$ cat config.mk
export PLATFORM = asap7
export DESIGN_NAME = grf_wb_arbiter
export DESIGN_NICKNAME = d
export VERILOG_FILES = /design/src/rtl/grf_wb_arbiter.sv
export SDC_FILE = /design/constraint.sdc
export NUM_CORES = 1
export LEC_CHECK = 0
export ABC_AREA = 1
export BUFFER_PORTS_ARGS = -buffer_cell BUFx2_ASAP7_75t_R
export CORE_MARGIN = 1.2
export CORE_UTILIZATION = 40
export CORNER = TC
export CTS_CLUSTER_DIAMETER = 30
export DETAILED_ROUTE_END_ITERATION = 12
export PLACE_DENSITY = 0.6
export SETUP_SLACK_MARGIN = 10.0
export SYNTH_ARGS = -nofsm -noshare
export SYNTH_HDL_FRONTEND = slang
export SYNTH_SLANG_ARGS = --single-unit
export TNS_END_PERCENT = 30
$ cat constraint.sdc
# times in ps, capacitances in fF
create_clock -name clk -period 380 [get_ports clk]
set_clock_uncertainty 5 [all_clocks]
set_input_delay 38 -clock clk [delete_from_list [all_inputs] [get_ports clk]]
set_output_delay 38 -clock clk [all_outputs]
set_load 1 [all_outputs]
$ cat src/rtl/grf_wb_arbiter.sv
`default_nettype none
// ============================================================================
//  Module      : grf_wb_arbiter
//  Description : Owns the GRF write port. Shares it between W-stage
//                writeback (priority) and multiply/divide results, which are
//                buffered in a small FIFO. Tracks registers with MD results
//                still in flight and stalls decode on hazards against them or
//                when the MD FIFO has been starved for too long.
//  Revision    : 1.0 - initial release
// ============================================================================
module grf_wb_arbiter #(
    parameter int unsigned DEPTH      = 2,
    parameter int unsigned STARVE_MAX = 4
) (
    input  logic        clk,
    input  logic        reset,
    input  logic        wb_we,
    input  logic [4:0]  wb_a3,
    input  logic [31:0] wb_wd,
    input  logic [31:0] wb_pc,
    input  logic        md_issue,
    input  logic [4:0]  md_issue_a3,
    input  logic        md_valid,
    output logic        md_ready,
    input  logic [4:0]  md_a3,
    input  logic [31:0] md_wd,
    input  logic [31:0] md_pc,
    input  logic [4:0]  d_a1,
    input  logic [4:0]  d_a2,
    input  logic [4:0]  d_a3,
    output logic        stall_d,
    output logic        grf_we,
    output logic [4:0]  grf_a3,
    output logic [31:0] grf_wd,
    output logic [31:0] grf_pc
);

    localparam int unsigned c_ptr_w  = $clog2(DEPTH);
    localparam int unsigned c_cnt_w  = $clog2(DEPTH + 1);
    localparam int unsigned c_scnt_w = (STARVE_MAX > 0) ? $clog2(STARVE_MAX + 1) : 1;
    localparam logic [c_cnt_w-1:0]  c_depth      = c_cnt_w'(DEPTH);
    localparam logic [c_scnt_w-1:0] c_starve_max = c_scnt_w'(STARVE_MAX);

    typedef struct packed {
        logic [4:0]  a3;
        logic [31:0] wd;
        logic [31:0] pc;
    } md_entry_t;

    md_entry_t             fifo_q [DEPTH];
    md_entry_t             fifo_d [DEPTH];
    logic [c_ptr_w-1:0]    rd_ptr_q, rd_ptr_d;
    logic [c_ptr_w-1:0]    wr_ptr_q, wr_ptr_d;
    logic [c_cnt_w-1:0]    count_q, count_d;
    logic [31:0]           pending_q, pending_d;
    logic [c_scnt_w-1:0]   scnt_q, scnt_d;

    md_entry_t             w_head;
    logic                  w_grant_wb;
    logic                  w_fifo_empty;
    logic                  w_pop;
    logic                  w_push;
    logic                  w_issue_set;
    logic                  w_stall;

    // Grant, handshake and hazard decode for the current cycle
    always_comb begin
        w_head       = fifo_q[rd_ptr_q];
        w_fifo_empty = (count_q == '0);
        w_grant_wb   = wb_we && (wb_a3 != 5'd0);
        // W always wins; the FIFO head drains only when W leaves the port idle
        w_pop        = !reset && !w_grant_wb && !w_fifo_empty;
        md_ready     = !reset && (count_q < c_depth);
        w_push       = md_valid && md_ready;

        w_stall = !reset && (
                     ((d_a1 != 5'd0) && pending_q[d_a1]) ||
                     ((d_a2 != 5'd0) && pending_q[d_a2]) ||
                     ((d_a3 != 5'd0) && pending_q[d_a3]) ||
                     (md_issue && (count_q == c_depth)) ||
                     (scnt_q >= c_starve_max));
        stall_d     = w_stall;
        w_issue_set = md_issue && !w_stall && (md_issue_a3 != 5'd0);

        grf_we = 1'b0;
        grf_a3 = 5'd0;
        grf_wd = 32'd0;
        grf_pc = 32'd0;
        if (!reset) begin
            if (w_grant_wb) begin
                grf_we = 1'b1;
                grf_a3 = wb_a3;
                grf_wd = wb_wd;
                grf_pc = wb_pc;
            end else if (!w_fifo_empty) begin
                // A result aimed at r0 still consumes its slot but never writes
                grf_we = (w_head.a3 != 5'd0);
                grf_a3 = w_head.a3;
                grf_wd = w_head.wd;
                grf_pc = w_head.pc;
            end
        end
    end

    // Next-state for FIFO storage, pointers, scoreboard and starve counter
    always_comb begin
        fifo_d   = fifo_q;
        rd_ptr_d = rd_ptr_q;
        wr_ptr_d = wr_ptr_q;
        count_d  = count_q;

        if (w_push) begin
            fifo_d[wr_ptr_q] = '{a3: md_a3, wd: md_wd, pc: md_pc};
            wr_ptr_d         = wr_ptr_q + c_ptr_w'(1);
        end
        if (w_pop) begin
            rd_ptr_d = rd_ptr_q + c_ptr_w'(1);
        end
        case ({w_push, w_pop})
            2'b10:   count_d = count_q + c_cnt_w'(1);
            2'b01:   count_d = count_q - c_cnt_w'(1);
            default: count_d = count_q;
        endcase

        // Clear first so that a same-cycle set of the same register wins
        pending_d = pending_q;
        if (w_pop && (w_head.a3 != 5'd0)) begin
            pending_d[w_head.a3] = 1'b0;
        end
        if (w_issue_set) begin
            pending_d[md_issue_a3] = 1'b1;
        end
        pending_d[0] = 1'b0;

        if (w_fifo_empty || w_pop) begin
            scnt_d = '0;
        end else if (scnt_q < c_starve_max) begin
            scnt_d = scnt_q + c_scnt_w'(1);
        end else begin
            scnt_d = scnt_q;
        end
    end

    // Control state with synchronous reset
    always_ff @(posedge clk) begin
        if (reset) begin
            rd_ptr_q  <= '0;
            wr_ptr_q  <= '0;
            count_q   <= '0;
            pending_q <= '0;
            scnt_q    <= '0;
        end else begin
            rd_ptr_q  <= rd_ptr_d;
            wr_ptr_q  <= wr_ptr_d;
            count_q   <= count_d;
            pending_q <= pending_d;
            scnt_q    <= scnt_d;
        end
    end

    // FIFO payload storage; contents are meaningless unless counted valid
    always_ff @(posedge clk) begin
        fifo_q <= fifo_d;
    end

endmodule
`default_nettype wire
==> metrics.txt, run 1 <==
warnings from Yosys=1; area of the die=486.5 um^2; number of nets in the layout=1870; required arrival time at the worst endpoint=337 ps; number of nets produced by synthesis=1434; vias=12810; wire per inst=2.156 um; worst supply voltage drop on vdd=3.842 mV; startpoint class of the critical path=register; maximum fanout encountered on the critical timing path=15; later-pin clock latency in the skew report=88 ps; number of cell rows=72; fraction of layout cells with a size suffix above 1=51.57%; leakage power figure=177.8 nW; post-placement cell count=1582; CP arrival=336 ps; Worst path slowest cell=DFFHQNx3_ASAP7_75t_R; area of all sequential standard cells=51.37 um^2; cell at the root of the clock tree=BUFx4_ASAP7_75t_R; Longest Clk Path Bufs=2; asr flop ratio synth=0%; Avg Cell Area, Syn=0.1216 um^2; Max Freq=2.639 GHz; global-route wire length before repair=6089 um; area added between synthesis and finish=28.08%; most used cells in the layout excluding fill and tap cells=BUFx2_ASAP7_75t_R (459), OA21x2_ASAP7_75t_R (214), NAND2x1_ASAP7_75t_R (199), DFFHQNx1_ASAP7_75t_R (174), AO21x1_ASAP7_75t_R (99); sequential fraction of the synthesis area=33.20%; number of antenna diodes=0; M4 Resource Use GR=3.073%; setup-violating endpoint count in the final report=0; area occupied by multi-input gates=91.62 um^2; largest net degree at the start of global routing=85; horizontal extent of the die=22.06 um; unrepaired setup endpoints after global routing=true; iteration count of the initial detailed-routing pass=4; number of hold violations in the final report=0; DRT iter0 DRCs=205; total I/O pin count=235; final core utilization=51.95%; post-synthesis xor/xnor area fraction=0%; Power Total=2.017 mW; number of buffers inserted during clock tree synthesis=17; number of I/O port buffers=234; fraction of M3 tracks used by global routing=18.93%; most used flip-flop cell after synthesis=DFFHQNx1_ASAP7_75t_R; M2 Use GR=22.63%; complex-gate fraction of the synthesized area=34.22%; number of cells traversed by the worst register-to-register path=8; hold crit path type=input port to register; power per cell area=10190 nW/um^2; most utilized layer in the global route result=M2; dominant combinational cell family by area after synthesis=compound AO/OA/AOI/OAI gates; critical setup path kind=register to primary output; core region area=381.1 um^2; number of max-slew violations in the final report=0; effective utilization at floorplan=40.56%; H-Tree Depth=4; non-filler cells, final=1864; simple-gate portion of the synthesized area=24.56%; Final TNS setup=0 ps; count of state elements after synthesis=176; total half-perimeter wirelength after legalization and detailed placement=2786 um; TritonCTS clock tree=built; filler cell count in the final layout=2062; cell count after synthesis=1271; total standard cell area after synthesis=154.6 um^2; overall routed net length=4018 um; leftover overflow at the end of global routing=0; Setup crit end kind=primary output; overall track demand over capacity in global routing=9.772%; max_slew headroom=53.06%; average via count per standard cell=6.873; chip height=22.06 um; register clock-pin slew on the reported worst setup and hold paths=17 ps; sinks on the clock net=176; DRC violation count after routing=0; CP max stage delay=73 ps; number of maximum-capacitance constraint violations=0; final critical-path required period=378.9 ps; number of cells on the worst hold path=4; vias in the first global route=11810; transition time at the pin with the least slew margin=150.2 ps; fin crit share=99.71%; Routability Congestion=0.5818; distinct cell type count after synthesis=25; number of antenna-violating nets in the routed design=0; result of the run=complete, no violations; critical path cell sequence=BUFx12f > BUFx16f > AND2x2 > AO21x1 > OAI21x1 > OA211x2 > BUFx2; area share of fa/ha/maj cells after synthesis=0%; leading cell type in the layout, fill and taps excluded=BUFx2_ASAP7_75t_R
[worst max-delay path: cells and delay by family (launching register included)]
family                 cells  cell delay [ps]
and+or+nand+nor            1               27
buffers and inverters      3               72
DFF                        1               73
AOI/OAI and AO/OA          3               68
[report_power, final]
group | total [mW] | leakage (nW) | internal (mW) | switching [mW]
Clock | 0.496 | 8.18 | 0.278 | 0.219
Combinational | 0.682 | 130 | 0.400 | 0.282
Sequential | 0.839 | 39.8 | 0.752 | 0.0876
Total | 2.02 | 178 | 1.43 | 0.588
[per-stage QoR]
step / hold slack [ps] / cell area [um^2] / setup slack [ps]
after detailed placement: 59.20 / 171.0 / 38.69
after global placement: 59.17 / 171.0 / 42.32
final: 6.188 / 198.0 / 1.106
after global routing: 0.08548 / 198.0 / -10.76
after CTS: 0.009152 / 193.6 / 0.5397
after floorplan: 43.84 / 154.6 / 79.48
[routing by layer]
layer / routed length (um) / part of all wire (%) / vias up
M7: 0 / 0 / -
M4: 317 / 7.9 / 152
M1: - / - / 5156
M2: 1636 / 41 / 6866
M3: 1894 / 47 / 634
M5: 169 / 4.2 / 2
M6: 0 / 0 / 2
[cell families (layout without fill, tap and decap cells)]
kind of cell,count (synthesis),after routing
AOI/OAI and AO/OA,504,504
buffers and inverters,184,633
DFF,176,176
and+or+nand+nor,407,407
[cells in the mapped netlist (9+ instances only)]
| cell | instances | area (um^2) |
|---|---|---|
| NAND2x1_ASAP7_75t_R | 205 | 17.93 |
| OA21x2_ASAP7_75t_R | 214 | 21.84 |
| BUFx2_ASAP7_75t_R | 73 | 5.322 |
| DFFHQNx1_ASAP7_75t_R | 176 | 51.32 |
| OAI21x1_ASAP7_75t_R | 81 | 9.448 |
| NAND3x1_ASAP7_75t_R | 32 | 5.132 |
| OR2x2_ASAP7_75t_R | 9 | 0.7873 |
| AO21x1_ASAP7_75t_R | 99 | 8.661 |
| AND2x2_ASAP7_75t_R | 61 | 5.336 |
| NOR2x1_ASAP7_75t_R | 38 | 3.324 |
| AND3x1_ASAP7_75t_R | 59 | 5.161 |
| OA211x2_ASAP7_75t_R | 30 | 3.499 |
| INVx1_ASAP7_75t_R | 79 | 3.455 |
| AOI21x1_ASAP7_75t_R | 72 | 8.398 |
| BUFx3_ASAP7_75t_R | 10 | 0.8748 |
[layout make-up]
cell class	count	share of cell area (%)
clock inverter	8	0.4787
inverter	87	2.136
tap	144	2.121
timing repair buffer	514	20.56
clock buffer	24	2.482
multi-input combinational	911	46.28
sequential	176	25.95
[registers in the layout (all words and copies together) (netlist names)]
| signal | count |
|---|---|
| pending_q | 31 |
| fifo_q | 138 |
| rd_ptr_q | 1 |
| scnt_q | 3 |
| count_q | 2 |
| wr_ptr_q | 1 |
[timing repair]
item,CTS,global route
setup endpoints to repair,71,71
hold endpoints to repair,142,66
resized for setup,39,40
setup buffers,4,3
hold buffers,200,39
pin swaps,6,15
cloned,3,1
[worst paths after layout]
check,startpoint,to,slack [ps]
max,rd_ptr_q,grf_pc[19],1
min,md_wd[19],fifo_q[120],6
max reg2reg,count_q[1],fifo_q[28],29
min reg2reg,fifo_q[77],fifo_q[77],59
(Power assumes the default switching activity.)
==> inputs of run 2 (changes only) <==
--- a/config.mk
+++ b/config.mk
@@ -7,12 +7,15 @@
 export LEC_CHECK = 0
 export ABC_AREA = 1
 export BUFFER_PORTS_ARGS = -buffer_cell BUFx2_ASAP7_75t_R
-export CORE_MARGIN = 1.2
+export CELL_PAD_IN_SITES_DETAIL_PLACEMENT = 0
+export CELL_PAD_IN_SITES_GLOBAL_PLACEMENT = 1
+export CORE_MARGIN = 1
 export CORE_UTILIZATION = 40
 export CORNER = TC
 export CTS_CLUSTER_DIAMETER = 30
 export DETAILED_ROUTE_END_ITERATION = 12
-export PLACE_DENSITY = 0.6
+export PLACE_DENSITY = 0.74
+export REMOVE_ABC_BUFFERS = 1
 export SETUP_SLACK_MARGIN = 10.0
 export SYNTH_ARGS = -nofsm -noshare
 export SYNTH_HDL_FRONTEND = slang
==> run 2 against run 1 <==
Net effect: the flow now finishes with violations (max-slew violations, negative setup slack); via count shrank 4.8%; clock-buffer cell count shrank 1; sequential cell count is the same; first-iteration DRC count shrank 16%; design area shrank 4.0%; worst hold slack lost 3.3 ps; maximum frequency shrank 12%; utilization shrank 2.1 points; final cell count shrank 5.3%; register-to-register slack lost 49 ps; critical path type unchanged; critical endpoint is now grf_pc[23]; largest power group unchanged.
==> metrics.txt, run 2 (same netlist as run 1, synthesis figures left out) <==
result of the run=finished, violations left; failing checks=max-slew violations, negative setup slack; number of max-slew violations in the final report=58 (+58); overall track demand over capacity in global routing=9.341% (-0.43 points); wire per inst=2.049 um (-4.9%); setup-violating endpoint count in the final report=88 (+88); area of the die=469.0 um^2 (-3.6%); leading cell type in the layout, fill and taps excluded=BUFx2_ASAP7_75t_R; vias in the first global route=11440 (-3.1%); iteration count of the initial detailed-routing pass=4 (unchanged); DR WL M4=326 um (+2.8%); global-route wire length before repair=5631 um (-7.5%); average via count per standard cell=6.904 (+0.45%); fraction of layout cells with a size suffix above 1=48.15% (-3.4 points); DRC violation count after routing=0 (unchanged); transition time at the pin with the least slew margin=385.0 ps (+234.8 ps); Setup crit end kind=primary output; flip-flop count of the largest register, all copies and words added=138 (unchanged); power per cell area=10590 nW/um^2 (+3.9%); CP arrival=385 ps (+49 ps); startpoint class of the critical path=register; unrepaired setup endpoints after global routing=true; Regs by FF count=fifo_q x138, pending_q x31, scnt_q x3; number of antenna-violating nets in the routed design=0 (unchanged); overall routed net length=3619 um (-9.9%); cell at the root of the clock tree=BUFx4_ASAP7_75t_R; non-filler cells, final=1766 (-5.3%); Max Freq=2.335 GHz (-12%); number of nets in the layout=1772 (-5.2%); chip height=21.66 um (-1.8%); hold crit path type=input port to register; horizontal extent of the die=21.66 um (-1.8%); max_slew headroom=-20.31% (-73 points); required arrival time at the worst endpoint=337 ps (about the same); Longest Clk Path Bufs=2 (unchanged); Final TNS setup=-2042 ps (-2042 ps); register clock-pin slew on the reported worst setup and hold paths=20 ps (+3 ps); vias=12190 (-4.8%); leftover overflow at the end of global routing=0 (unchanged); fin crit share=112.7% (+13 points); most used cells in the layout excluding fill and tap cells=BUFx2_ASAP7_75t_R (384), OA21x2_ASAP7_75t_R (214), NAND2x1_ASAP7_75t_R (202), DFFHQNx1_ASAP7_75t_R (175), AO21x1_ASAP7_75t_R (99); final critical-path required period=428.3 ps (+49.39 ps); area added between synthesis and finish=22.96%; core region area=381.1 um^2 (unchanged); H-Tree Depth=4 (unchanged); number of I/O port buffers=234 (unchanged); M3 layer wire length in the routed design=1679 um (-11%); leakage power figure=167.4 nW (-5.9%); min setup slack post-route=-48.29 ps (-49.39 ps); total I/O pin count=235 (unchanged); later-pin clock latency in the skew report=87 ps (about the same); largest net degree at the start of global routing=139 (+64%); post-placement cell count=1581 (-0.063%); number of buffers inserted during clock tree synthesis=17 (unchanged); effective utilization at floorplan=40.56% (unchanged); critical setup path kind=register to primary output; Largest Register=fifo_q; maximum fanout encountered on the critical timing path=83 (+68); Routability Congestion=0.5609 (-3.6%); number of hold violations in the final report=0 (unchanged); DRT iter0 DRCs=172 (-16%); hold slack=2.894 ps (-3.294 ps); worst supply voltage drop on vdd=3.654 mV (-4.9%); sinks on the clock net=176 (unchanged); number of antenna diodes=0 (unchanged); number of maximum-capacitance constraint violations=0 (unchanged); TritonCTS clock tree=built; DRT M2 WL=1488 um (-9.0%); number of cell rows=72 (unchanged); total half-perimeter wirelength after legalization and detailed placement=2643 um (-5.1%)
-- run 2: cell types whose count changed in the layout (fill, tap and decap cells not counted), moves of 3 or more --
| cell | before | now |
|---|---|---|
| BUFx2_ASAP7_75t_R | 459 | 384 |
| BUFx3_ASAP7_75t_R | 30 | 13 |
| BUFx12f_ASAP7_75t_R | 6 | 2 |
| INVx1_ASAP7_75t_R | 69 | 73 |
| AND2x2_ASAP7_75t_R | 56 | 59 |
| AND2x4_ASAP7_75t_R | 5 | 2 |
| BUFx24_ASAP7_75t_R | 2 | 5 |
| INVx6_ASAP7_75t_R | 0 | 3 |
| NAND2x1_ASAP7_75t_R | 199 | 202 |
| NAND2x2_ASAP7_75t_R | 6 | 3 |
-- run 2: final timing paths --
check / cells past startpoint / start / endpoint / slack, ps
worst min-delay path: 4 / md_wd[21] / fifo_q[122] / 3
worst max register to register: 5 / count_q[1] / fifo_q[104] / -19
worst max-delay path: 6 / rd_ptr_q / grf_pc[23] / -48
worst min register to register: 2 / fifo_q[122] / fifo_q[122] / 59
-- run 2: layer usage --
metal	track usage (%)	up-vias	share of wire, %
M1	-	4960	-
M2	22.05	6458	41
M3	17.89	622	46
M4	3.378	153	9.0
M5	2.334	0	3.4
M6	0	0	0
M7	0	-	0
-- run 2: cell type report --
class / instances / area, um^2
Multi-Input combinational cell: 911 / 91.17
Clock inverter: 9 / 1.312
Tap cell: 144 / 4.199
Sequential cell: 176 / 51.35
Clock buffer: 23 / 5.438
Timing Repair Buffer: 416 / 32.51
Inverter: 87 / 4.068
Fill cell: 2102 / 191.0
-- run 2: repair_timing --
| action | CTS | global route |
|---|---|---|
| setup endpoints to repair | 71 | 71 |
| hold buffers | 139 | 11 |
| resized for setup | 8 | 7 |
| pin swaps | 3 | 2 |
| setup buffers | 2 | 1 |
| endpoints found under the hold margin | 141 | 18 |
-- run 2: worst max-delay path, cell delays in order (launching register included) --
cell,delay (ps)
DFFHQNx3_ASAP7_75t_R,76
BUFx12f_ASAP7_75t_R,28
AND2x4_ASAP7_75t_R,53
AO21x1_ASAP7_75t_R,26
OAI21x1_ASAP7_75t_R,13
OA211x2_ASAP7_75t_R,31
BUFx2_ASAP7_75t_R,19
-- run 2: power breakdown --
group / switching, mW / internal [mW]
clock network: 0.228 / 0.318
registers: 0.0867 / 0.751
logic: 0.266 / 0.363
total: 0.580 / 1.43
-- run 2: metrics by stage --
stage / power [mW] / instance area, um^2 / utilization, % / setup slack [ps]
2_1_floorplan: 1.336 / 146.1 / - / -412.6
3_3_place_gp: 1.447 / 171.5 / 45.01 / 41.24
3_5_place_dp: 1.449 / 171.5 / 45.01 / 42.05
4_1_cts: 2.014 / 188.9 / 49.58 / -17.46
5_1_grt: 2.068 / 190.1 / 49.87 / -41.98
6_report: 2.012 / 190.1 / 49.87 / -48.29
==> inputs of run 3 (changes only) <==
--- a/config.mk
+++ b/config.mk
@@ -20,4 +20,3 @@
 export SYNTH_ARGS = -nofsm -noshare
 export SYNTH_HDL_FRONTEND = slang
 export SYNTH_SLANG_ARGS = --single-unit
-export TNS_END_PERCENT = 30
==> run 3 against run 2 <==
Net effect: the run ends with negative setup slack unresolved; sequential share of layout area fell by 0.85 points; sequential cell count did not move; combinational power rose by 5.1%; worst hold slack improved by 0.48 ps; maximum frequency rose by 2.2%; highest routed layer unchanged.
==> metrics.txt, run 3 (same netlist as run 1, synthesis figures left out) <==
filler cell count in the final layout=2087 (-0.71%); number of cell rows=72 (unchanged); average via count per standard cell=6.972 (+0.98%); worst min-delay path endpoint=fifo_q[122]; number of cells on the worst hold path=4 (unchanged); minimum setup slack among reg-to-reg paths=0.8 ps (+20 ps); setup-violating endpoint count in the final report=67 (-24%); hold crit path type=input port to register; leakage power figure=181.3 nW (+8.3%); iteration count of the initial detailed-routing pass=6 (+2); top routing layer in use=M5; critical setup path kind=register to primary output; final critical-path required period=419.1 ps (-9.217 ps); total I/O pin count=235 (unchanged); switching part of the total=28.87% (+0.048 points); core region area=381.1 um^2 (unchanged); fin crit share=110.3% (-2.4 points); wire per inst=2.128 um (+3.8%); flip-flop count of the largest register, all copies and words added=138 (unchanged); total half-perimeter wirelength after legalization and detailed placement=2643 um (unchanged); Routability Congestion=0.5609 (unchanged); min setup slack post-route=-39.07 ps (+9.217 ps); post-placement cell count=1581 (unchanged); maximum fanout encountered on the critical timing path=42 (-49%); worst supply voltage drop on vdd=3.694 mV (+1.1%); horizontal extent of the die=21.66 um (unchanged); global-route wire length before repair=5643 um (+0.21%); transition time at the pin with the least slew margin=299.8 ps (-85.24 ps); number of max-slew violations in the final report=0 (-100%); Largest Register=fifo_q; number of antenna-violating nets in the routed design=0 (unchanged); failing checks=negative setup slack; final core utilization=51.49% (+1.6 points); part of the power in the clock network=26.7% (-0.4 points); leftover overflow at the end of global routing=0 (unchanged); most used cells in the layout excluding fill and tap cells=BUFx2_ASAP7_75t_R (354), OA21x2_ASAP7_75t_R (214), NAND2x1_ASAP7_75t_R (199), DFFHQNx1_ASAP7_75t_R (175), AO21x1_ASAP7_75t_R (99); cell at the root of the clock tree=BUFx4_ASAP7_75t_R; DRT iter0 DRCs=183 (+6.4%); unrepaired setup endpoints after global routing=true; DR WL M4=341 um (+4.6%); overall routed net length=3817 um (+5.5%); H-Tree Depth=4 (unchanged); DRC violation count after routing=0 (unchanged); vias=12510 (+2.6%); M3 layer wire length in the routed design=1769 um (+5.4%); startpoint class of the critical path=register; Max Freq=2.386 GHz (+2.2%); r2r startpoint=count_q[1]; Setup crit end kind=primary output; Power Total=2.049 mW (+1.8%); number of buffers inserted during clock tree synthesis=17 (unchanged); chip height=21.66 um (unchanged); net switching power=0.5915 mW (+2.0%); leading cell type in the layout, fill and taps excluded=BUFx2_ASAP7_75t_R; number of antenna diodes=0 (unchanged); area added between synthesis and finish=26.94%; non-filler cells, final=1794 (+1.6%); number of maximum-capacitance constraint violations=0 (unchanged); Min-Delay Startpoint=md_wd[21]; sinks on the clock net=176 (unchanged); CP arrival=376 ps (-9 ps); TritonCTS clock tree=built; effective utilization at floorplan=40.56% (unchanged); area of the die=469.0 um^2 (unchanged); largest net degree at the start of global routing=139 (unchanged); Longest Clk Path Bufs=2 (unchanged); power share of the sequential group=41.1% (-0.5 points); combinational fraction of design power=32.3% (+1.1 points); fraction of layout cells with a size suffix above 1=49.45% (+1.3 points); overall track demand over capacity in global routing=9.362% (+0.021 points); later-pin clock latency in the skew report=88 ps (about the same); max_slew headroom=6.327% (+27 points); Regs by FF count=fifo_q x138, pending_q x31, scnt_q x3; vias in the first global route=11460 (+0.23%); number of I/O port buffers=234 (unchanged); power per cell area=10440 nW/um^2 (-1.4%); required arrival time at the worst endpoint=337 ps (about the same); number of cells traversed by the worst register-to-register path=6 (+1); number of hold violations in the final report=0 (unchanged); DRT M2 WL=1581 um (+6.3%); result of the run=finished, violations left; internal power component=1.457 mW (+1.8%); number of nets in the layout=1800 (+1.6%); register clock-pin slew on the reported worst setup and hold paths=19 ps (about the same); critical register-to-register path endpoint=fifo_q[71]
-- run 3: metal layers --
| layer | vias to the layer above | track usage, % |
|---|---|---|
| M1 | 5016 | - |
| M2 | 6715 | 22.07 |
| M3 | 632 | 17.96 |
| M4 | 145 | 3.378 |
| M5 | 0 | 2.334 |
| M6 | 0 | 0 |
| M7 | - | 0 |
-- run 3: how the worst max path moves through the flow --
| stage | start | end | cells past startpoint |
|---|---|---|---|
| final | rd_ptr_q | grf_we | 6 |
| after CTS | rd_ptr_q | grf_wd[6] | 6 |
| after floorplan | rd_ptr_q | pending_q[16] | 8 |
| after global routing | rd_ptr_q | grf_we | 6 |
| after global placement | d_a3[2] | pending_q[3] | 12 |
| after detailed placement | d_a2[0] | pending_q[1] | 13 |
-- run 3: per-stage QoR --
step | hold slack (ps) | instance area, um^2 | setup WS, ps | setup TNS, ps
after global routing | 0.1637 | 196.2 | -46.41 | -2023
after global placement | 59.18 | 171.5 | 41.24 | 0
after floorplan | 27.71 | 146.1 | -412.6 | -55527
after CTS | 0.4569 | 189.4 | -17.46 | -840.0
after detailed placement | 59.03 | 171.5 | 42.05 | 0
final | 3.374 | 196.2 | -39.07 | -1357
-- run 3: what timing repair did --
item | in CTS | in global routing
setup endpoints to repair | 71 | 71
gates resized for setup | 8 | 87
endpoints found under the hold margin | 141 | 18
hold buffers | 139 | 11
pin swaps | 6 | 33
gates cloned | 0 | 8
setup buffers | 7 | 16
-- run 3: power by group through the flow --
| stage | Clock [mW] | Sequential [mW] | Combinational [mW] |
|---|---|---|---|
| 3_5_place_dp | 0 | 0.856 | 0.593 |
| 2_1_floorplan | 0 | 0.854 | 0.482 |
| 3_3_place_gp | 0 | 0.856 | 0.592 |
| 6_report | 0.546 | 0.841 | 0.661 |
| 5_1_grt | 0.566 | 0.848 | 0.691 |
| 4_1_cts | 0.552 | 0.838 | 0.625 |
-- run 3: layout make-up --
cell class,count,area (um^2),share of cell area (%)
tap,144,4.199,2.140
sequential,176,51.35,26.17
inverter,87,4.126,2.103
clock buffer,23,5.438,2.772
timing repair buffer,444,37.05,18.88
multi-input combinational,911,92.73,47.26
clock inverter,9,1.312,0.6688
-- run 3: critical path: stages (launching register included) --
cell	delay, ps
DFFHQNx3_ASAP7_75t_R	79
BUFx24_ASAP7_75t_R	36
OA21x2_ASAP7_75t_R	50
AND3x4_ASAP7_75t_R	35
NAND2x2_ASAP7_75t_R	12
AO21x1_ASAP7_75t_R	23
BUFx3_ASAP7_75t_R	20
